[src/rtl/elevator_car_scheduler.sv]
// ---------------------------------------------------------------------------
// elevator_car_scheduler
//   Single-car SCAN scheduler. Latches hall and car calls into a pending
//   vector, moves the car one floor per TRAVEL_TICKS simulation ticks, holds
//   the door for DOOR_TICKS ticks and pulses `served` on door opening so the
//   people controller knows which floor's riders may board and alight.
//
// Ports
//   clk                 system clock
//   rst                 asynchronous active-low reset
//   sim_state   [1:0]   00 STOP, 01 RUN, 10/11 PAUSE
//   sim_speed   [2:0]   tick period = 2^(7-sim_speed) clk cycles
//   floors_requested    hall calls (level), OR'd into pending
//   floor_destinations  car calls (level), OR'd into pending
//   current_floor       car position
//   direction   [1:0]   00 idle, 01 up, 10 down (only non-zero while moving)
//   door_open           high while the door is open
//   pending             latched outstanding calls
//   served              one-hot, one-cycle pulse on door opening
//   sim_tick            prescaler strobe (debug)
// ---------------------------------------------------------------------------
module elevator_car_scheduler #(
    parameter int unsigned FLOORS       = 12,
    parameter int unsigned FLOOR_W      = 4,
    parameter int unsigned TRAVEL_TICKS = 4,
    parameter int unsigned DOOR_TICKS   = 3
) (
    input  logic               clk,
    input  logic               rst,
    input  logic [1:0]         sim_state,
    input  logic [2:0]         sim_speed,
    input  logic [FLOORS-1:0]  floors_requested,
    input  logic [FLOORS-1:0]  floor_destinations,
    output logic [FLOOR_W-1:0] current_floor,
    output logic [1:0]         direction,
    output logic               door_open,
    output logic [FLOORS-1:0]  pending,
    output logic [FLOORS-1:0]  served,
    output logic               sim_tick
);

    localparam int unsigned CNT_W = 8;

    typedef enum logic [1:0] {
        S_IDLE,
        S_MOVE_UP,
        S_MOVE_DOWN,
        S_DOOR
    } state_t;

    function automatic logic [FLOORS-1:0] f_onehot(input logic [FLOOR_W-1:0] f);
        logic [FLOORS-1:0] v;
        v = '0;
        for (int unsigned i = 0; i < FLOORS; i++) begin
            v[i] = (32'(f) == i);
        end
        return v;
    endfunction

    function automatic logic f_above(input logic [FLOORS-1:0] p,
                                     input logic [FLOOR_W-1:0] f);
        logic a;
        a = 1'b0;
        for (int unsigned i = 0; i < FLOORS; i++) begin
            if (i > 32'(f)) a = a | p[i];
        end
        return a;
    endfunction

    function automatic logic f_below(input logic [FLOORS-1:0] p,
                                     input logic [FLOOR_W-1:0] f);
        logic b;
        b = 1'b0;
        for (int unsigned i = 0; i < FLOORS; i++) begin
            if (i < 32'(f)) b = b | p[i];
        end
        return b;
    endfunction

    // Registers
    state_t             r_state;
    logic [FLOOR_W-1:0] r_floor;
    logic [CNT_W-1:0]   r_travel_cnt;
    logic [CNT_W-1:0]   r_door_cnt;
    logic               r_last_up;
    logic [FLOORS-1:0]  r_pending;
    logic [FLOORS-1:0]  r_served;
    logic [6:0]         r_presc;

    // Next-state / combinational signals
    state_t             w_state_nxt;
    logic [FLOOR_W-1:0] w_floor_nxt;
    logic [CNT_W-1:0]   w_travel_nxt;
    logic [CNT_W-1:0]   w_door_nxt;
    logic               w_last_up_nxt;
    logic [FLOORS-1:0]  w_pending_nxt;
    logic [FLOORS-1:0]  w_served_nxt;
    logic [FLOORS-1:0]  w_clear_mask;
    logic [6:0]         w_presc_nxt;
    logic               w_to_door;
    logic               w_run;
    logic               w_stop;
    logic               w_tick;
    logic [7:0]         w_period;
    logic [6:0]         w_limit;
    logic               w_err;
    logic [FLOOR_W-1:0] w_floor_up;
    logic [FLOOR_W-1:0] w_floor_dn;

    assign w_run  = (sim_state == 2'b01);
    assign w_stop = (sim_state == 2'b00);

    // ">=" rather than "==" so lowering the period mid-count wraps at once.
    assign w_period = 8'd1 << (3'd7 - sim_speed);
    assign w_limit  = 7'(w_period - 8'd1);
    assign w_tick   = rst & w_run & (r_presc >= w_limit);

    assign w_floor_up = r_floor + FLOOR_W'(1);
    assign w_floor_dn = r_floor - FLOOR_W'(1);

    // Moving past either end shaft limit is unreachable when the SCAN
    // decisions are correct; if it ever happens the car parks in IDLE.
    assign w_err = ((r_state == S_MOVE_UP)   && (32'(r_floor) >= FLOORS - 1)) ||
                   ((r_state == S_MOVE_DOWN) && (r_floor == '0));

    always_comb begin
        w_state_nxt   = r_state;
        w_floor_nxt   = r_floor;
        w_travel_nxt  = r_travel_cnt;
        w_door_nxt    = r_door_cnt;
        w_last_up_nxt = r_last_up;
        w_presc_nxt   = r_presc;

        if (w_run) begin
            w_presc_nxt = w_tick ? '0 : r_presc + 7'd1;

            unique case (r_state)
                S_IDLE: begin
                    if (|(r_pending & f_onehot(r_floor))) begin
                        w_state_nxt = S_DOOR;
                        w_door_nxt  = '0;
                    end else if (f_above(r_pending, r_floor) &&
                                 f_below(r_pending, r_floor)) begin
                        w_state_nxt = r_last_up ? S_MOVE_UP : S_MOVE_DOWN;
                    end else if (f_above(r_pending, r_floor)) begin
                        w_state_nxt = S_MOVE_UP;
                    end else if (f_below(r_pending, r_floor)) begin
                        w_state_nxt = S_MOVE_DOWN;
                    end
                end

                S_MOVE_UP: begin
                    if (w_err) begin
                        w_state_nxt  = S_IDLE;
                        w_travel_nxt = '0;
                    end else if (w_tick) begin
                        if (r_travel_cnt == CNT_W'(TRAVEL_TICKS - 1)) begin
                            w_travel_nxt  = '0;
                            w_floor_nxt   = w_floor_up;
                            w_last_up_nxt = 1'b1;
                            if (|(r_pending & f_onehot(w_floor_up))) begin
                                w_state_nxt = S_DOOR;
                                w_door_nxt  = '0;
                            end else if (!f_above(r_pending, w_floor_up)) begin
                                w_state_nxt = S_IDLE;
                            end
                        end else begin
                            w_travel_nxt = r_travel_cnt + CNT_W'(1);
                        end
                    end
                end

                S_MOVE_DOWN: begin
                    if (w_err) begin
                        w_state_nxt  = S_IDLE;
                        w_travel_nxt = '0;
                    end else if (w_tick) begin
                        if (r_travel_cnt == CNT_W'(TRAVEL_TICKS - 1)) begin
                            w_travel_nxt  = '0;
                            w_floor_nxt   = w_floor_dn;
                            w_last_up_nxt = 1'b0;
                            if (|(r_pending & f_onehot(w_floor_dn))) begin
                                w_state_nxt = S_DOOR;
                                w_door_nxt  = '0;
                            end else if (!f_below(r_pending, w_floor_dn)) begin
                                w_state_nxt = S_IDLE;
                            end
                        end else begin
                            w_travel_nxt = r_travel_cnt + CNT_W'(1);
                        end
                    end
                end

                S_DOOR: begin
                    if (w_tick) begin
                        if (r_door_cnt == CNT_W'(DOOR_TICKS - 1)) begin
                            w_state_nxt = S_IDLE;
                            w_door_nxt  = '0;
                        end else begin
                            w_door_nxt = r_door_cnt + CNT_W'(1);
                        end
                    end
                end

                default: w_state_nxt = S_IDLE;
            endcase
        end

        w_to_door = (w_state_nxt == S_DOOR) && (r_state != S_DOOR);

        // On arrival the floor register updates on the same edge the door
        // opens, so the mask must use the floor being arrived at.
        if (r_state == S_DOOR) begin
            w_clear_mask = f_onehot(r_floor);
        end else if (w_to_door) begin
            w_clear_mask = f_onehot(w_floor_nxt);
        end else begin
            w_clear_mask = '0;
        end

        w_served_nxt  = w_to_door ? f_onehot(w_floor_nxt) : '0;
        w_pending_nxt = (r_pending | floors_requested | floor_destinations) &
                        ~w_clear_mask;
    end

    always_ff @(posedge clk or negedge rst) begin
        if (!rst) begin
            r_state      <= S_IDLE;
            r_floor      <= '0;
            r_travel_cnt <= '0;
            r_door_cnt   <= '0;
            r_last_up    <= 1'b1;
            r_pending    <= '0;
            r_served     <= '0;
            r_presc      <= '0;
        end else if (w_stop) begin
            r_state      <= S_IDLE;
            r_floor      <= '0;
            r_travel_cnt <= '0;
            r_door_cnt   <= '0;
            r_last_up    <= 1'b1;
            r_pending    <= '0;
            r_served     <= '0;
            r_presc      <= '0;
        end else begin
            r_state      <= w_state_nxt;
            r_floor      <= w_floor_nxt;
            r_travel_cnt <= w_travel_nxt;
            r_door_cnt   <= w_door_nxt;
            r_last_up    <= w_last_up_nxt;
            r_pending    <= w_pending_nxt;
            r_served     <= w_served_nxt;
            r_presc      <= w_presc_nxt;
        end
    end

    assign current_floor = r_floor;
    assign direction     = (r_state == S_MOVE_UP)   ? 2'b01 :
                           (r_state == S_MOVE_DOWN) ? 2'b10 : 2'b00;
    assign door_open     = (r_state == S_DOOR);
    assign pending       = r_pending;
    assign served        = r_served;
    assign sim_tick      = w_tick;

endmodule
[config.mk]
export PLATFORM = ihp-sg13g2
export DESIGN_NAME = elevator_car_scheduler
export DESIGN_NICKNAME = d
export VERILOG_FILES = /design/src/rtl/elevator_car_scheduler.sv
export SDC_FILE = /design/constraint.sdc
export NUM_CORES = 1
export LEC_CHECK = 0
export ABC_AREA = 1
export BUFFER_PORTS_ARGS = -buffer_cell sg13g2_buf_2
export CAP_MARGIN = 5
export CORE_MARGIN = 20
export CORE_UTILIZATION = 30
export DETAILED_ROUTE_END_ITERATION = 10
export HOLD_SLACK_MARGIN = 0.08
export MAX_ROUTING_LAYER = Metal4
export PLACE_DENSITY = 0.55
export SLEW_MARGIN = 20
export SYNTH_ARGS = -nofsm -noshare
export SYNTH_HDL_FRONTEND = slang
export SYNTH_SLANG_ARGS = --single-unit
export TNS_END_PERCENT = 10
[constraint.sdc]
create_clock -name clk -period 2.6 [get_ports clk]
set_input_delay 0.26 -clock clk [delete_from_list [all_inputs] [get_ports clk]]
set_output_delay 0.26 -clock clk [all_outputs]
set_load 0.01 [all_outputs]
[ihp-sg13g2_excerpts/config.mk]
# From ihp-sg13g2/config.mk (excerpt)
# A value set with ?= is a default, which the design's own settings replace.
export DONT_USE_CELLS += \
sg13g2_lgcp_1 \
sg13g2_sighold \
sg13g2_slgcp_1 \
sg13g2_dfrbp_2
export MIN_ROUTING_LAYER    ?= Metal2
export MAX_ROUTING_LAYER    ?= Metal5
[ihp-sg13g2_excerpts/tech.lef]
# From ihp-sg13g2/lef/sg13g2_tech.lef (excerpt)
LAYER Metal2
  TYPE ROUTING ;
  DIRECTION VERTICAL ;
  PITCH 0.48 ;
  WIDTH 0.20 ;
END Metal2
LAYER Metal3
  TYPE ROUTING ;
  DIRECTION HORIZONTAL ;
  PITCH 0.42 ;
  WIDTH 0.20 ;
END Metal3
LAYER Metal4
  TYPE ROUTING ;
  DIRECTION VERTICAL ;
  PITCH 0.48 ;
  WIDTH 0.20 ;
END Metal4
LAYER Metal5
  TYPE ROUTING ;
  DIRECTION HORIZONTAL ;
  PITCH 0.42 ;
  WIDTH 0.20 ;
END Metal5
# From ihp-sg13g2/lef/sg13g2_stdcell.lef (excerpt)
SITE CoreSite
  CLASS CORE ;
  SIZE 0.48 BY 3.78 ;
END CoreSite
[ihp-sg13g2_excerpts/setRC.tcl]
# From ihp-sg13g2/setRC.tcl (excerpt)
# Resistance in kohm and capacitance in pF, per um of wire. Final timing uses extracted values instead.
set_layer_rc -layer Metal2 -resistance 2.53519E-03 -capacitance 1.69121E-04
set_layer_rc -layer Metal3 -resistance 1.54329E-03 -capacitance 1.82832E-04
set_layer_rc -layer Metal4 -resistance 6.31424E-04 -capacitance 1.66454E-04
set_layer_rc -layer Metal5 -resistance 6.84051E-04 -capacitance 8.57431E-05
set_wire_rc -signal -resistance 2.07259E-03 -capacitance 1.73072E-04
set_wire_rc -clock -resistance 2.48603E-03 -capacitance 1.44812E-04
[ihp-sg13g2_excerpts/cells.lib]
/* Excerpt of the cell library that the flow read, with its values unchanged. Cells: for some kinds
   of gate, the type with the most total area after synthesis of run 1. It also covers part of the
   worst setup path after synthesis of run 1. Some of that path's arcs have their delay table, in
   full. Other cells, attributes and tables are omitted. */
/* ihp-sg13g2/lib/sg13g2_stdcell_typ_1p20V_25C.lib */
library (sg13g2_stdcell_typ_1p20V_25C) {
  delay_model : table_lookup;
  capacitive_load_unit (1,pf);
  leakage_power_unit : "1pW";
  time_unit : "1ns";
  voltage_unit : "1V";
  nom_temperature : 25;
  nom_voltage : 1.2;
  operating_conditions (sg13g2_stdcell_typ_1p20V_25C) {
    process : 1;
    temperature : 25;
    voltage : 1.2;
  }
  lu_table_template (TIMING_DELAY_7x7ds1) {
    variable_1 : input_net_transition;
    variable_2 : total_output_net_capacitance;
  }
  cell (sg13g2_buf_16) {
    area : 45.36;
    pin (X) {
      direction : "output";
      function : "A";
      max_capacitance : 4.8;
      timing () {
        related_pin : "A";
        timing_sense : positive_unate;
        timing_type : combinational;
        cell_rise (TIMING_DELAY_7x7ds1) {
          index_1 ("0.0186, 0.0966, 0.174, 0.3294, 0.6408, 1.263, 2.5074");
          index_2 ("0.001, 0.3744, 0.624, 1.0368, 1.728, 2.88, 4.8");
          values ( \
            "0.0559696, 0.129942, 0.174003, 0.246122, 0.366899, 0.567565, 0.901839", \
            "0.09361, 0.168776, 0.212744, 0.284899, 0.405533, 0.606663, 0.940961", \
            "0.118026, 0.195208, 0.238981, 0.311206, 0.431669, 0.632459, 0.966917", \
            "0.153532, 0.234971, 0.278392, 0.350112, 0.470125, 0.670778, 1.00496", \
            "0.20233, 0.294003, 0.336776, 0.408536, 0.527923, 0.72739, 1.06152", \
            "0.267844, 0.375442, 0.419163, 0.490642, 0.60992, 0.808407, 1.14129", \
            "0.357741, 0.487835, 0.534002, 0.609052, 0.728364, 0.926306, 1.25873" \
          );
        }
      }
    }
    pin (A) {
      direction : "input";
      capacitance : 0.0170499;
      rise_capacitance : 0.0173358;
      fall_capacitance : 0.016764;
    }
  }
  cell (sg13g2_dfrbpq_1) {
    area : 48.9888;
    cell_leakage_power : 510.516;
    pin (Q) {
      direction : "output";
      function : "IQ";
      max_capacitance : 0.3;
      timing () {
        related_pin : "CLK";
        timing_sense : non_unate;
        timing_type : rising_edge;
        cell_rise (TIMING_DELAY_7x7ds1) {
          index_1 ("0.0186, 0.0966, 0.174, 0.3294, 0.6408, 1.263, 2.5074");
          index_2 ("0.001, 0.0234, 0.039, 0.0648, 0.108, 0.18, 0.3");
          values ( \
            "0.156312, 0.221556, 0.264872, 0.336742, 0.456284, 0.655461, 0.98727", \
            "0.193883, 0.259702, 0.303134, 0.374646, 0.494267, 0.693571, 1.02603", \
            "0.219552, 0.28525, 0.328671, 0.400172, 0.519756, 0.718981, 1.05283", \
            "0.258003, 0.323679, 0.367198, 0.438686, 0.558207, 0.75734, 1.0894", \
            "0.313349, 0.378983, 0.422406, 0.494019, 0.613563, 0.812697, 1.14462", \
            "0.389671, 0.455303, 0.498808, 0.570266, 0.689911, 0.889149, 1.22102", \
            "0.492522, 0.55849, 0.601935, 0.673454, 0.793027, 0.992345, 1.32417" \
          );
        }
      }
    }
    pin (CLK) {
      direction : "input";
      capacitance : 0.00276968;
      rise_capacitance : 0.00296935;
      fall_capacitance : 0.00253673;
    }
    pin (D) {
      direction : "input";
      capacitance : 0.00141962;
      rise_capacitance : 0.00140953;
      fall_capacitance : 0.00142972;
    }
    pin (RESET_B) {
      direction : "input";
      capacitance : 0.00508666;
      rise_capacitance : 0.00509659;
      fall_capacitance : 0.00507838;
    }
    ff (IQ,IQN) {
      clear : "RESET_B'";
      clocked_on : "CLK";
      next_state : "D";
    }
  }
  cell (sg13g2_nand2_1) {
    area : 7.2576;
    cell_leakage_power : 81.2456;
    pin (Y) {
      direction : "output";
      function : "!(A*B)";
      max_capacitance : 0.3;
    }
    pin (A) {
      direction : "input";
      capacitance : 0.00288593;
      rise_capacitance : 0.00292764;
      fall_capacitance : 0.00284422;
    }
    pin (B) {
      direction : "input";
      capacitance : 0.00297812;
      rise_capacitance : 0.00309603;
      fall_capacitance : 0.0028602;
    }
  }
  cell (sg13g2_nand2_2) {
    area : 10.8864;
    pin (Y) {
      direction : "output";
      function : "!(A*B)";
      max_capacitance : 0.6;
      timing () {
        related_pin : "A";
        timing_sense : negative_unate;
        timing_type : combinational;
        cell_fall (TIMING_DELAY_7x7ds1) {
          index_1 ("0.0186, 0.0966, 0.174, 0.3294, 0.6408, 1.263, 2.5074");
          index_2 ("0.001, 0.0468, 0.078, 0.1296, 0.216, 0.36, 0.6");
          values ( \
            "0.027759, 0.128487, 0.194985, 0.3049, 0.488909, 0.795165, 1.30555", \
            "0.0486642, 0.169885, 0.237191, 0.347275, 0.531201, 0.837848, 1.34838", \
            "0.0604594, 0.205843, 0.277278, 0.388975, 0.572965, 0.879277, 1.39052", \
            "0.0763355, 0.262417, 0.345925, 0.467489, 0.655471, 0.962134, 1.4726", \
            "0.099341, 0.346731, 0.452737, 0.598365, 0.809961, 1.12933, 1.64114", \
            "0.131764, 0.467953, 0.607116, 0.796369, 1.05556, 1.42464, 1.97195", \
            "0.178595, 0.631576, 0.82412, 1.07624, 1.41814, 1.88283, 2.53313" \
          );
        }
      }
    }
    pin (A) {
      direction : "input";
      capacitance : 0.00559162;
      rise_capacitance : 0.00568422;
      fall_capacitance : 0.00549903;
    }
    pin (B) {
      direction : "input";
      capacitance : 0.00571313;
      rise_capacitance : 0.00595231;
      fall_capacitance : 0.00547395;
    }
  }
  cell (sg13g2_nor2_1) {
    area : 7.2576;
    cell_leakage_power : 82.9235;
    pin (Y) {
      direction : "output";
      function : "!(A+B)";
      max_capacitance : 0.3;
    }
    pin (A) {
      direction : "input";
      capacitance : 0.00304068;
      rise_capacitance : 0.00301218;
      fall_capacitance : 0.00306918;
    }
    pin (B) {
      direction : "input";
      capacitance : 0.00291906;
      rise_capacitance : 0.00299277;
      fall_capacitance : 0.00284534;
    }
  }
}
* The excerpt's cells in the synthesized netlist of run 1 *
instances and area
  cell type         number  area of all instances (um^2)
  dfrbpq_1          54      2,645.4
  nor2_1            90      653.2
  nand2_1           78      566.1
  nand2_2           31      337.5
  buf_16            1       45.4
  other types (27)  297     2,846.5
  all cells         551     7,094.0

* Worst setup path after synthesis of run 1, arc by arc *
OpenSTA, ideal clock, no wires.

launch
  kind = register to register
  clock arrival at the launching flip-flop = 0.0000 ns

arcs
  cell type      pins      edge in and out  input slew (ns)  fanout  load capacitance (pF)  arc delay (ns)  arrival at the output (ns)
  dfrbpq_1       CLK -> Q  rise -> rise     0.0000           2       0.0273                 0.2234          0.2234
  buf_16         A -> X    rise -> rise     0.1189           6       0.0289                 0.1063          0.3297
  nand2_2        B -> Y    rise -> fall     0.0259           8       0.0318                 0.1036          0.4333
  inv_4          A -> Y    fall -> rise     0.1210           2       0.0087                 0.0419          0.4752
  nand2_2        A -> Y    rise -> fall     0.0339           7       0.0226                 0.0813          0.5566
  nand2_2        A -> Y    fall -> rise     0.0795           1       0.0057                 0.0436          0.6002
  nand2_2        A -> Y    rise -> fall     0.0341           1       0.0055                 0.0422          0.6424
  nand2_2        A -> Y    fall -> rise     0.0351           1       0.0057                 0.0316          0.6740
  nand2_2        A -> Y    rise -> fall     0.0342           1       0.0055                 0.0422          0.7163
  nand2_2        A -> Y    fall -> rise     0.0346           1       0.0057                 0.0315          0.7478
  nand2_2        A -> Y    rise -> fall     0.0331           1       0.0055                 0.0419          0.7897
  nand2_2        A -> Y    fall -> rise     0.0317           1       0.0057                 0.0308          0.8204
  (+7 left out)  n/a       n/a              n/a              n/a     n/a                    n/a             n/a
  nand2_1        A -> Y    fall -> rise     0.0307           1       0.0029                 0.0318          1.1074
  nand2_1        A -> Y    rise -> fall     0.0300           1       0.0028                 0.0414          1.1488
  nand2_1        A -> Y    fall -> rise     0.0311           1       0.0057                 0.0402          1.1890
  nand2_2        A -> Y    rise -> fall     0.0437           1       0.0055                 0.0450          1.2340
  nand2_2        A -> Y    fall -> rise     0.0336           1       0.0057                 0.0313          1.2653
  nand2_2        A -> Y    rise -> fall     0.0271           1       0.0055                 0.0401          1.3055
  nand2_2        A -> Y    fall -> rise     0.0344           1       0.0057                 0.0315          1.3369
  nand2_2        A -> Y    rise -> fall     0.0280           1       0.0055                 0.0404          1.3773
  nand2_2        A -> Y    fall -> rise     0.0326           3       0.0088                 0.0357          1.4130
  nand3_1        A -> Y    rise -> fall     0.0356           4       0.0216                 0.1771          1.5902
  nor3_2         C -> Y    fall -> rise     0.1977           2       0.0044                 0.1042          1.6944
  nor3_1         C -> Y    rise -> fall     0.0910           1       0.0014                 0.0471          1.7415

at the end point
  arrival = 1.7415 ns
  data required time = 2.4743 ns
  setup slack = 0.7328 ns

==> results of run 1 <==
[worst max path at each step]
stage	end	slack (ns)	cells after the start
floorplan	pending[11]$_DFF_PN0_	0.73	30
global placement	pending[7]$_DFF_PN0_	0.32	30
detailed placement	pending[5]$_DFF_PN0_	0.30	30
CTS	pending[5]$_DFF_PN0_	0.29	30
global route	pending[7]$_DFF_PN0_	0.02	16
finish	pending[5]$_DFF_PN0_	0.25	18
[state kept, by name, indices dropped and copies added (netlist names)]
name           cells
r_state            2
served            12
current_floor      4
pending           12
r_presc            7
r_travel_cnt       8
r_last_up          1
r_door_cnt         8
[worst reg2reg max path, stage by stage (launching register included)]
cell and delay (ns):
dfrbpq_1 0.28, inv_2 0.13, nor2_1 0.21, inv_1 0.15
nor2_1 0.17, a22oi_1 0.09, and2_1 0.10, nand4_1 0.08
nand2_2 0.07, nor3_1 0.11, o21ai_1 0.08, nand2b_1 0.09
nand2_1 0.05, nand2_2 0.06, nor2_2 0.06, nand4_1 0.12
buf_1 0.22, nor3_2 0.13, nor2b_1 0.05
[per-stage QoR]
stage	hold WS (ns)	cells	worst slack, ns
floorplan	0.271	551	0.733
global placement	0.286	622	0.321
detailed placement	0.291	622	0.300
CTS	0.300	633	0.290
global route	0.319	633	0.0250
finish	0.299	633	0.254
[cells in the final DEF (no fill, tap or decap)]
cell	instances
buf_8	9
and4_1	1
nor2_2	11
buf_1	23
inv_2	7
nand2b_2	3
and3_1	2
o21ai_1	30
nand3_1	15
nand2b_1	9
nor4_1	3
a21o_1	3
nand4_1	11
dfrbpq_1	54
nand2_2	31
inv_4	3
xnor2_1	3
a22oi_1	9
buf_2	62
a221oi_1	20
nor2b_1	15
xor2_1	3
a21oi_1	32
nand2_1	78
nor3_2	12
nor3_1	21
inv_1	70
and2_1	3
nor2_1	90
[area by class of cell]
cell class	instances	area (um2)	share of cell area, %
Timing Repair Buffer	85	729	9.34
Clock buffer	9	212	2.72
Multi-Input combinational cell	405	3760	48.1
Inverter	78	454	5.81
Clock inverter	2	10.9	0.139
Sequential cell	54	2650	33.9
[cell families (layout without fill, tap and decap cells)]
family	Yosys count	count (layout)
and+or+nand+nor	305	305
AOI/OAI and AO/OA	94	94
buffers and inverters	92	174
DFF	54	54
xor gates and xnor gates	6	6
[report_power, final]
part	internal, W	switching [W]
Clock	0.000257	0.000207
Combinational	0.000152	0.000282
Sequential	0.00126	0.0000639
Total	0.00167	0.000553
[layer usage]
layer,wire [um],vias up,track usage [%]
Metal2,8790,1787,14.6
Metal4,624,0,0.0957
Metal5,0,-,-
Metal1,-,2021,-
Metal3,8030,130,10.5
==> summary.md, run 1 <==
| Metric | Value |
|---|---|
| Run status | finished clean |
| Biggest area contributors in the synthesized netlist | dfrbpq_1 37%, nor2_1 9.2%, nand2_1 8.0%, inv_1 5.2%, nand2_2 4.8% |
| Post-detailed-route wirelength per cell | approximately 28 um |
| Count of input and output buffers | 62 |
| Data required time at the worst endpoint | 2.66 ns |
| Reg2Reg Setup Slack | between 0.2 and 0.3 ns |
| Slew at the pin with the worst max-slew slack | about 0.28 ns |
| Number of fill cells in the layout | around 1,600 |
| Share of the synthesized area in compound gates (AO/OA/AOI/OAI) | 13.9% |
| Number of buffer and inverter instances along the worst setup path | 3 |
| Data arrival at the endpoint of the critical path | ~2.4 ns |
| Core occupancy in the finished layout | ~34% |
| Synthesized cell area | around 0.007 mm2 |
| Cell with the most instances after synthesis | nor2_1 |
| Worst ir drop on vdd | 8450 uV |
| Flip-flop cell with the highest count after synthesis | dfrbpq_1 |
| Main combinational cell family by area after synthesis | simple AND/OR/NAND/NOR gates |
| Final critical-path share of the clock period | between 90% and 100% |
| CP startpoint kind | flop |
| Width of the die | slightly below 200 um |
| CTS Root Buffer Type | buf_8 |
| Total of cells resized after clock tree synthesis | 0 |
| Critical-path top delay cell | dfrbpq_1 |
| Proportion of layout cells with a drive suffix above 1 | 21.8% |
| Vias in the first global route | ~4,000 |
| Placed inst area | 0.00758 mm2 |
| Die Footprint | 0.0376 mm2 |
| Crit-path max cell delay | roughly 0.28 ns |
| Maximum fanout along the worst path | 8 |
| Worst Reg-to-Reg Cells | 18 |
| Inserted Clock Buffers | 9 |
| Buffer count from post-CTS setup fixing | 0 |
| Crit-path cells | inv_2, nor2_1, inv_1, nor2_1, a22oi_1, and2_1, nand4_1, nand2_2, nor3_1, o21ai_1, nand2b_1, nand2_1, nand2_2, nor2_2, nand4_1, buf_1, nor3_2, nor2b_1 |
| GR Overflow Total | 0 |
| GP Congestion | just under 0.7 |
| Class of the worst hold path | flop to flop |
| Routed via count | about 3,900 |
| Layout net count | 664 |
| Yosys warning count | 1 |
| Multiplexer share of the synthesized area | 0% |
| Count of TritonRoute iterations in the first routing pass | 4 |
| Post-DP HPWL | about 14 mm |
| Family with the most delay on the worst path | simple AND/OR/NAND/NOR gates |
| Capture instance of the worst register-to-register path | pending[5]$_DFF_PN0_ |
| Number of register bits inferred by synthesis | 54 |
| Final setup viols | 0 |
| Total Neg Setup Slack | 0 ns |
| Post-Synthesis Cells | 551 |
| Number of antenna violations at the first check in global routing | 0 |
| Overall Power | between 0.002 and 0.0025 W |
| Summed area of non-filler cells in the final layout | 0.00781 mm2 |
| Clock sinks | 54 |
| Reg-to-reg startpoint | current_floor[1]$_DFF_PN0_ |
| Count of standard-cell rows | 39 |
| Number of library cell types mapped by synthesis | 32 |
| Part of the Yosys area used for sequential elements | 37.3% |
| Height of the chip | slightly below 200 um |
| Max-Cap Viols | 0 |
| Lkg Pwr | about 950 nW |
| Worst clock skew | between 0.004 and 0.005 ns |
| Tapcells | 0 |
| Avg Synthesized Cell Area | between 10 and 15 um2 |
| Count of hold buffers inserted by post-cts repair | 0 |
| Number of top-level design ports | between 60 and 70 |
| Number of max-slew violations in the final report | 0 |
| End of the worst hold path | r_travel_cnt[6]$_DFFE_PN0P_ |
| Post-Syn Nets | a little under 600 |
| Clock-pin transition on the worst setup and hold timing paths | ~0.03 ns |
| Peak Freq | between 0.4 and 0.5 GHz |
| Type of element capturing the critical path | flop |
| Placeable core region | around 0.023 mm2 |
| Depth of the CTS H-tree | 3 |
| CTS tree | built |
| Most common library cells after synthesis | 90 x nor2_1, 78 x nand2_1, 68 x inv_1, 54 x dfrbpq_1, 32 x a21oi_1 |
| Time the worst path needs with I/O delays and setup | about 2.3 ns |
| DRC violation total after the first TritonRoute iteration | 228 |
| Clock insertion delay at the later pin of the skew report | around 0.18 ns |
| Pin count of the biggest net entering global routing | 9 |
| Average via count per standard cell | approximately 6.2 |
| Area share of the largest cell type after synthesis | 37.3% |
| Startpoint of the most critical setup path | current_floor[1]$_DFF_PN0_ |
| Number of max-fanout violations in the final report | 0 |
| Combined global-route utilization of all metal layers | approximately 8.6% |
| First-pass GRT wire length | around 26 mm |
| Setup repair after global routing missed its margin | no |
| Xor and xnor area share after synthesis | approximately 1.2% |
| Worst max-slew margin expressed relative to the limit | just under 90% |
| Min-Delay Path Depth | 2 |
| Biggest area consumer among synthesized cells | dfrbpq_1 |
| Post-route ant nets | 0 |
| Starting utilization of the core area | between 30% and 40% |
| Number of antenna diodes | 0 |
| Critical path class | flop to flop |
| Synthesis-to-finish area growth | 10.1% |
| DR DRC count | 0 |
| Hold path start | r_travel_cnt[6]$_DFFE_PN0P_ |
| Maximum count of clock buffers along a single path | 2 |
| Basic-gate share of the synthesized area counting and, or, nand and nor cells | 37.8% |
| Hold violation count in the final report | 0 |
| Final Routed Wirelength | around 17 mm |
| PD cells | 284 mW/mm2 |
Power figures use the tool's default switching activity.
==> run 2: changes to the inputs <==
--- a/config.mk
+++ b/config.mk
@@ -7,7 +7,7 @@
 export LEC_CHECK = 0
 export ABC_AREA = 1
 export BUFFER_PORTS_ARGS = -buffer_cell sg13g2_buf_2
-export CAP_MARGIN = 5
+export CAP_MARGIN = 20
 export CORE_MARGIN = 20
 export CORE_UTILIZATION = 30
 export DETAILED_ROUTE_END_ITERATION = 10
==> constraint.sdc (replaced) <==
create_clock -name clk -period 2.6 [get_ports clk]
set_input_delay 0.13 -clock clk [delete_from_list [all_inputs] [get_ports clk]]
set_output_delay 0.13 -clock clk [all_outputs]
set_load 0.01 [all_outputs]
==> run 2 against run 1 <==
Net effect: die area unchanged; critical endpoint unchanged; clock skew is essentially flat; clock-buffer cell count unchanged; maximum frequency is 2.3% higher; sequential share of layout area hardly changed; global-route usage is 0.12 points higher; via count down 0.69%; worst hold slack got worse by 0.069 ns; power up 0.38%; largest power group unchanged; first-iteration DRC count unchanged.
==> summary.md, run 2 (same netlist as run 1, synthesis figures left out) <==
| Metric | Value |
|---|---|
| Run status | finished clean (unchanged) |
| Worst clock skew | 0.00397 ns (was 0.00401 ns) |
| Maximum count of clock buffers along a single path | 2 (unchanged) |
| Highest-count cells in the layout ignoring fill and taps | 90 x nor2_1, 78 x nand2_1, 70 x inv_1 (unchanged) |
| DRC violation total after the first TritonRoute iteration | 228 (unchanged) |
| Critical-path top delay cell | dfrbpq_1 (unchanged) |
| Synthesis-to-finish area growth | 10.2% (was 10.1%) |
| Type of element capturing the critical path | flop (unchanged) |
| Slew at the pin with the worst max-slew slack | 0.264 ns (was 0.283 ns) |
| PD cells | 285 mW/mm2 (was 284 mW/mm2) |
| Total of cells resized after clock tree synthesis | 0 (unchanged) |
| DR DRC count | 0 (unchanged) |
| Final Routed Wirelength | 17.4 mm (about the same) |
| Data required time at the worst endpoint | 2.66 ns (about the same) |
| Cell occurring most often along the worst timing path | nand2_2 |
| Proportion of layout cells with a drive suffix above 1 | 21.8% (about the same) |
| Clock sinks | 54 (unchanged) |
| Depth of the CTS H-tree | 3 (unchanged) |
| Die Footprint | 0.0376 mm2 (unchanged) |
| Lkg Pwr | 952 nW (was 951 nW) |
| Seq. cell area | 0.00265 mm2 (unchanged) |
| Peak Freq | 0.436 GHz (was 0.426 GHz) |
| Time the worst path needs with I/O delays and setup | 2.29 ns (was 2.35 ns) |
| Summed area of non-filler cells in the final layout | 0.00781 mm2 (about the same) |
| Buffer count from post-CTS setup fixing | 0 (unchanged) |
| Hold violation count in the final report | 0 (unchanged) |
| Proportion of power drawn by combinational gates | 19.6% (was 19.5%) |
| Critical path class | flop to flop (unchanged) |
| Multi-input gate area | 0.00376 mm2 (unchanged) |
| CTS tree | built (unchanged) |
| Vias in the first global route | 4,050 (was 3,990) |
| Final setup viols | 0 (unchanged) |
| Placed inst area | 0.00759 mm2 (was 0.00758 mm2) |
| First-pass GRT wire length | 26.7 mm (was 26.4 mm) |
| GR Overflow Total | 0 (unchanged) |
| Clock share of power | 21.2% (was 21.0%) |
| Fraction of power spent switching nets | 25.2% (was 24.9%) |
| Worst ir drop on vdd | 8180 uV (was 8450 uV) |
| Placeable core region | 0.0226 mm2 (unchanged) |
| CTS Root Buffer Type | buf_8 (unchanged) |
| Number of top-level design ports | 63 (unchanged) |
| Count of input and output buffers | 62 (unchanged) |
| Number of antenna violations at the first check in global routing | 0 (unchanged) |
| Post-route ant nets | 0 (unchanged) |
| Pin count of the biggest net entering global routing | 9 (unchanged) |
| Crit-path max cell delay | 0.29 ns (was 0.28 ns) |
| Maximum fanout along the worst path | 8 (unchanged) |
| CP startpoint kind | flop (unchanged) |
| Number of antenna diodes | 0 (unchanged) |
| Number of max-fanout violations in the final report | 0 (unchanged) |
| Starting utilization of the core area | 31.3% (unchanged) |
| Inserted Clock Buffers | 9 (unchanged) |
| Clock-pin transition on the worst setup and hold timing paths | 0.03 ns (about the same) |
| Tapcells | 0 (unchanged) |
| Combined global-route utilization of all metal layers | 8.71% (was 8.59%) |
| Worst max-slew margin expressed relative to the limit | 89.5% (was 88.7%) |
| Count of hold buffers inserted by post-cts repair | 0 (unchanged) |
| Cell-internal power | 0.00167 W (about the same) |
| Leading cell type in the layout, fill and taps excluded | nor2_1 (unchanged) |
| Layout net count | 665 (was 664) |
| Switching power of the nets | 0.000561 W (was 0.000553 W) |
| Routed via count | 3,911 (was 3,938) |
| Number of max-slew violations in the final report | 0 (unchanged) |
| Clock insertion delay at the later pin of the skew report | 0.18 ns (about the same) |
| Count of TritonRoute iterations in the first routing pass | 4 (unchanged) |
| Post-detailed-route wirelength per cell | 27.5 um (was 27.6 um) |
| Width of the die | 194 um (unchanged) |
| Max-Cap Viols | 0 (unchanged) |
| Number of fill cells in the layout | 1,548 (was 1,555) |
| Setup repair after global routing missed its margin | no (unchanged) |
| Data arrival at the endpoint of the critical path | 2.35 ns (was 2.41 ns) |
| Class of the worst hold path | primary input to flop (was flop to flop) |
| Total Neg Setup Slack | 0 ns (unchanged) |
| GP Congestion | 0.685 (was 0.688) |
| Average via count per standard cell | 6.17 (was 6.22) |
| Count of standard-cell rows | 39 (unchanged) |
| Post-DP HPWL | 14.2 mm (was 14.3 mm) |
| Register share of total power | 59.2% (was 59.5%) |
| Final critical-path share of the clock period | 88.2% (was 90.2%) |
| Height of the chip | 194 um (unchanged) |
run 2: cell count changes in the layout (fill, tap and decap cells not counted):
| cell | delta |
|---|---|
| buf_1 | +1 |
run 2: through the flow:
stage	hold WS [ns]	util (%)	std cells	setup WS, ns	power (W)
floorplan	0.227	-	551	0.733	0.00162
global placement	0.284	33.5	623	0.315	0.00176
detailed placement	0.294	33.5	623	0.325	0.00176
CTS	0.221	34.5	634	0.309	0.00223
global route	0.241	34.5	634	0.0764	0.00233
finish	0.230	34.5	634	0.306	0.00223
run 2: routing by layer:
| metal | global-route usage [%] | up-vias | wire length (um) |
|---|---|---|---|
| Metal5 | - | - | 0 |
| Metal4 | 0.0359 | 0 | 405 |
| Metal3 | 10.5 | 86 | 8100 |
| Metal2 | 15.1 | 1798 | 8930 |
| Metal1 | - | 2027 | - |
run 2: worst max-delay path, delay by kind of cell, from the launching register on:
family	cells	cell delay [ns]
buf+inv	2	0.27
flops	1	0.29
simple gates	28	1.62
run 2: final cells by class:
type | instances | share of cell area, %
Sequential cell | 54 | 33.9
Timing Repair Buffer | 86 | 9.43
Multi-Input combinational cell | 405 | 48.1
Inverter | 78 | 5.80
Clock inverter | 2 | 0.139
Clock buffer | 9 | 2.72
run 2: path summary, 6_finish.rpt:
check | startpoint | to | slack, ns | cells after the start
worst max-delay path | current_floor[1]$_DFF_PN0_ | pending[5]$_DFF_PN0_ | 0.31 | 30
max in group asynchronous | rst | r_travel_cnt[1]$_DFFE_PN0P_ | 1.64 | 4
worst min-delay path | sim_state[1] | r_presc[5]$_DFFE_PN0P_ | 0.23 | 4
worst min register to register | r_travel_cnt[6]$_DFFE_PN0P_ | r_travel_cnt[6]$_DFFE_PN0P_ | 0.30 | 2
worst max register to register | current_floor[1]$_DFF_PN0_ | pending[5]$_DFF_PN0_ | 0.31 | 30
min in group asynchronous | rst | pending[10]$_DFF_PN0_ | 0.40 | 2
run 2: power groups by stage:
stage                     Sequential [W]  Clock [W]  Combinational, W
after detailed placement         0.00133          0          0.000433
final                            0.00132   0.000471          0.000436
after global routing             0.00133   0.000511          0.000486
after global placement           0.00133          0          0.000426
after floorplan                  0.00131          0          0.000304
after CTS                        0.00132   0.000481          0.000435
==> run 3: changes to the inputs <==
--- a/config.mk
+++ b/config.mk
@@ -6,14 +6,14 @@
 export NUM_CORES = 1
 export LEC_CHECK = 0
 export ABC_AREA = 1
-export BUFFER_PORTS_ARGS = -buffer_cell sg13g2_buf_2
 export CAP_MARGIN = 20
 export CORE_MARGIN = 20
 export CORE_UTILIZATION = 30
 export DETAILED_ROUTE_END_ITERATION = 10
+export DONT_BUFFER_PORTS = 1
 export HOLD_SLACK_MARGIN = 0.08
 export MAX_ROUTING_LAYER = Metal4
-export PLACE_DENSITY = 0.55
+export PLACE_DENSITY = 0.52
 export SLEW_MARGIN = 20
 export SYNTH_ARGS = -nofsm -noshare
 export SYNTH_HDL_FRONTEND = slang
==> run 3 against run 2 <==
Net effect: combinational power is 11% lower; final area is 6.3% lower; global-route usage is 0.15 points lower; die area stayed put; critical path depth is 12 lower; power is 1.5% lower; highest routed layer unchanged; sequential share of layout area is 2.3 points higher; maximum frequency is 1.5% lower; wire length is 0.66% lower; largest power group unchanged; first-iteration DRC count is 7.5% lower; critical endpoint is now pending[1]$_DFF_PN0_; clock skew is 0.0032 ns higher.
==> summary.md, run 3 (same netlist as run 1, synthesis figures left out) <==
| Metric | Value |
|---|---|
| PD cells | 300 mW/mm2 (was 285 mW/mm2) |
| Crit-path max cell delay | 0.31 ns (was 0.29 ns) |
| Maximum fanout along the worst path | 8 (unchanged) |
| Proportion of layout cells with a drive suffix above 1 | 13.3% (was 21.8%) |
| Clock-pin transition on the worst setup and hold timing paths | 0.04 ns (was 0.03 ns) |
| Clock share of power | 21.5% (was 21.2%) |
| Setup repair after global routing missed its margin | no (unchanged) |
| Multi-input gate area | 0.00376 mm2 (unchanged) |
| Starting utilization of the core area | 31.3% (unchanged) |
| Inserted Clock Buffers | 9 (unchanged) |
| Final critical-path share of the clock period | 89.6% (was 88.2%) |
| Worst Setup Slack, final | 0.270 ns (was 0.306 ns) |
| Number of fill cells in the layout | 1,582 (was 1,548) |
| Highest-count cells in the layout ignoring fill and taps | 90 x nor2_1, 78 x nand2_1, 70 x inv_1 (unchanged) |
| Maximum count of clock buffers along a single path | 2 (unchanged) |
| Die Footprint | 0.0376 mm2 (unchanged) |
| Fraction of power spent switching nets | 24.9% (was 25.2%) |
| Post-route ant nets | 0 (unchanged) |
| Hold violation count in the final report | 0 (unchanged) |
| Lkg Pwr | 971 nW (was 952 nW) |
| Placeable core region | 0.0226 mm2 (unchanged) |
| Crit-path cells | inv_1, nor2_2, inv_1, nor2_1, a22oi_1, and2_1, nand4_1, nand2_2, nor3_1, o21ai_1, nand2b_1, nand2_1, nand2_2, nor2_2, nand4_1, buf_1, nor3_2, nor2b_1 |
| Worst setup timing slack at the placement stage | 0.262 ns (was 0.325 ns) |
| Final non-filler cell total | 573 (was 634) |
| Register share of total power | 60.7% (was 59.2%) |
| Leading cell type in the layout, fill and taps excluded | nor2_1 (unchanged) |
| Total Neg Setup Slack | 0 ns (unchanged) |
| Seq. cell area | 0.00265 mm2 (unchanged) |
| Tapcells | 0 (unchanged) |
| Overall Power | 0.00219 W (was 0.00223 W) |
| Worst ir drop on vdd | 3020 uV (was 8180 uV) |
| Post-DP HPWL | 13.3 mm (was 14.2 mm) |
| CTS tree | built (unchanged) |
| Synthesis-to-finish area growth | 3.22% (was 10.2%) |
| Number of antenna violations at the first check in global routing | 0 (unchanged) |
| Depth of the CTS H-tree | 3 (unchanged) |
| Count of TritonRoute iterations in the first routing pass | 4 (unchanged) |
| Max-Cap Viols | 0 (unchanged) |
| Total instance count after detailed placement | 552 (was 623) |
| Class of the worst hold path | primary input to asynchronous set/reset pin (was primary input to flop) |
| Worst clock skew | 0.00721 ns (was 0.00397 ns) |
| CP startpoint kind | flop (unchanged) |
| Combined global-route utilization of all metal layers | 8.56% (was 8.71%) |
| DR DRC count | 0 (unchanged) |
| DRC violation total after the first TritonRoute iteration | 211 (was 228) |
| Number of top-level design ports | 63 (unchanged) |
| Cell-internal power | 0.00165 W (was 0.00167 W) |
| Layout net count | 604 (was 665) |
| Number of max-fanout violations in the final report | 0 (unchanged) |
| Slew at the pin with the worst max-slew slack | 0.290 ns (was 0.264 ns) |
| Worst max-slew margin expressed relative to the limit | 88.4% (was 89.5%) |
| GP Congestion | 0.697 (was 0.685) |
| Time the worst path needs with I/O delays and setup | 2.33 ns (was 2.29 ns) |
| Family with the most delay on the worst path | simple AND/OR/NAND/NOR gates (unchanged) |
| Critical-path top delay cell | dfrbpq_1 (unchanged) |
| CTS Root Buffer Type | buf_8 (unchanged) |
| Pin count of the biggest net entering global routing | 36 (was 9) |
| Data required time at the worst endpoint | 2.67 ns (was 2.66 ns) |
| Final Routed Wirelength | 17.3 mm (was 17.4 mm) |
| Number of max-slew violations in the final report | 0 (unchanged) |
| Count of standard-cell rows | 39 (unchanged) |
| Count of input and output buffers | 0 (was 62) |
| Peak Freq | 0.429 GHz (was 0.436 GHz) |
| Clock insertion delay at the later pin of the skew report | 0.18 ns (about the same) |
| Number of antenna diodes | 0 (unchanged) |
| First-pass GRT wire length | 26.1 mm (was 26.7 mm) |
| Switching power of the nets | 0.000547 W (was 0.000561 W) |
| GR Overflow Total | 0 (unchanged) |
| Post-detailed-route wirelength per cell | 30.2 um (was 27.5 um) |
| Run status | finished clean (unchanged) |
| Final setup viols | 0 (unchanged) |
| Data arrival at the endpoint of the critical path | 2.40 ns (was 2.35 ns) |
| Width of the die | 194 um (unchanged) |
| Proportion of power drawn by combinational gates | 17.8% (was 19.6%) |
| Routed via count | 3,730 (was 3,911) |
| Critical path class | flop to flop (unchanged) |
| Number of buffer and inverter instances along the worst setup path | 3 (was 2) |
| Total of cells resized after clock tree synthesis | 0 (unchanged) |
| Type of element capturing the critical path | flop (unchanged) |
| Buffer count from post-CTS setup fixing | 0 (unchanged) |
| Vias in the first global route | 3,856 (was 4,050) |
| Clock sinks | 54 (unchanged) |
| Height of the chip | 194 um (unchanged) |
| Average via count per standard cell | 6.51 (was 6.17) |
==> run 3: cell count changes in the layout (fill, tap and decap cells not counted) <==
cell and change:
buf_2 -62, dlygate4sd3_1 +7, buf_1 -6
==> run 3: cell type report <==
cell class                 count  area share [%]
clock inverter                 2           0.149
clock buffer                   9            2.90
inverter                      78            6.19
timing repair buffer          25            3.34
multi-input combinational    405            51.3
sequential                    54            36.1
==> run 3: per-stage QoR <==
stage | instance area [um2] | hold slack [ns] | utilization (%)
floorplan | 7090 | 0.227 | -
finish | 7320 | 0.0577 | 32.3
global route | 7320 | 0.0825 | 32.3
CTS | 7240 | 0.0821 | 32.0
global placement | 6960 | 0.244 | 30.8
detailed placement | 6960 | 0.249 | 30.8
==> run 3: metal layers <==
| metal | up-vias | GRT usage [%] | wire length [um] |
|---|---|---|---|
| Metal4 | 0 | 0 | 453 |
| Metal2 | 1749 | 14.6 | 8460 |
| Metal3 | 78 | 10.5 | 8410 |
| Metal1 | 1903 | - | - |
| Metal5 | - | - | 0 |
==> run 3: worst paths after layout <==
| check | from | endpoint | slack [ns] | cells past startpoint |
|---|---|---|---|---|
| worst min register to register | r_travel_cnt[7]$_DFFE_PN0P_ | r_travel_cnt[7]$_DFFE_PN0P_ | 0.30 | 2 |
| worst max-delay path | current_floor[3]$_DFF_PN0_ | pending[1]$_DFF_PN0_ | 0.27 | 18 |
| max in group asynchronous | rst | pending[0]$_DFF_PN0_ | 1.37 | 4 |
| min in group clk | sim_state[1] | r_presc[4]$_DFFE_PN0P_ | 0.11 | 2 |
| worst min-delay path | rst | r_last_up$_DFFE_PN1P_ | 0.06 | 0 |
| worst max register to register | current_floor[3]$_DFF_PN0_ | pending[1]$_DFF_PN0_ | 0.27 | 18 |
==> run 3: power groups by stage <==
| stage | combinational, W | sequential (W) | clock (W) |
|---|---|---|---|
| CTS | 0.000384 | 0.00133 | 0.000485 |
| global placement | 0.000367 | 0.00134 | 0 |
| finish | 0.000390 | 0.00133 | 0.000472 |
| floorplan | 0.000304 | 0.00131 | 0 |
| global route | 0.000443 | 0.00134 | 0.000510 |
| detailed placement | 0.000375 | 0.00134 | 0 |
==> run 3: what timing repair did <==
action,in CTS,in global routing
endpoints found under the setup margin,0,0
hold buffers,3,4
hold endpoints to repair,22,3
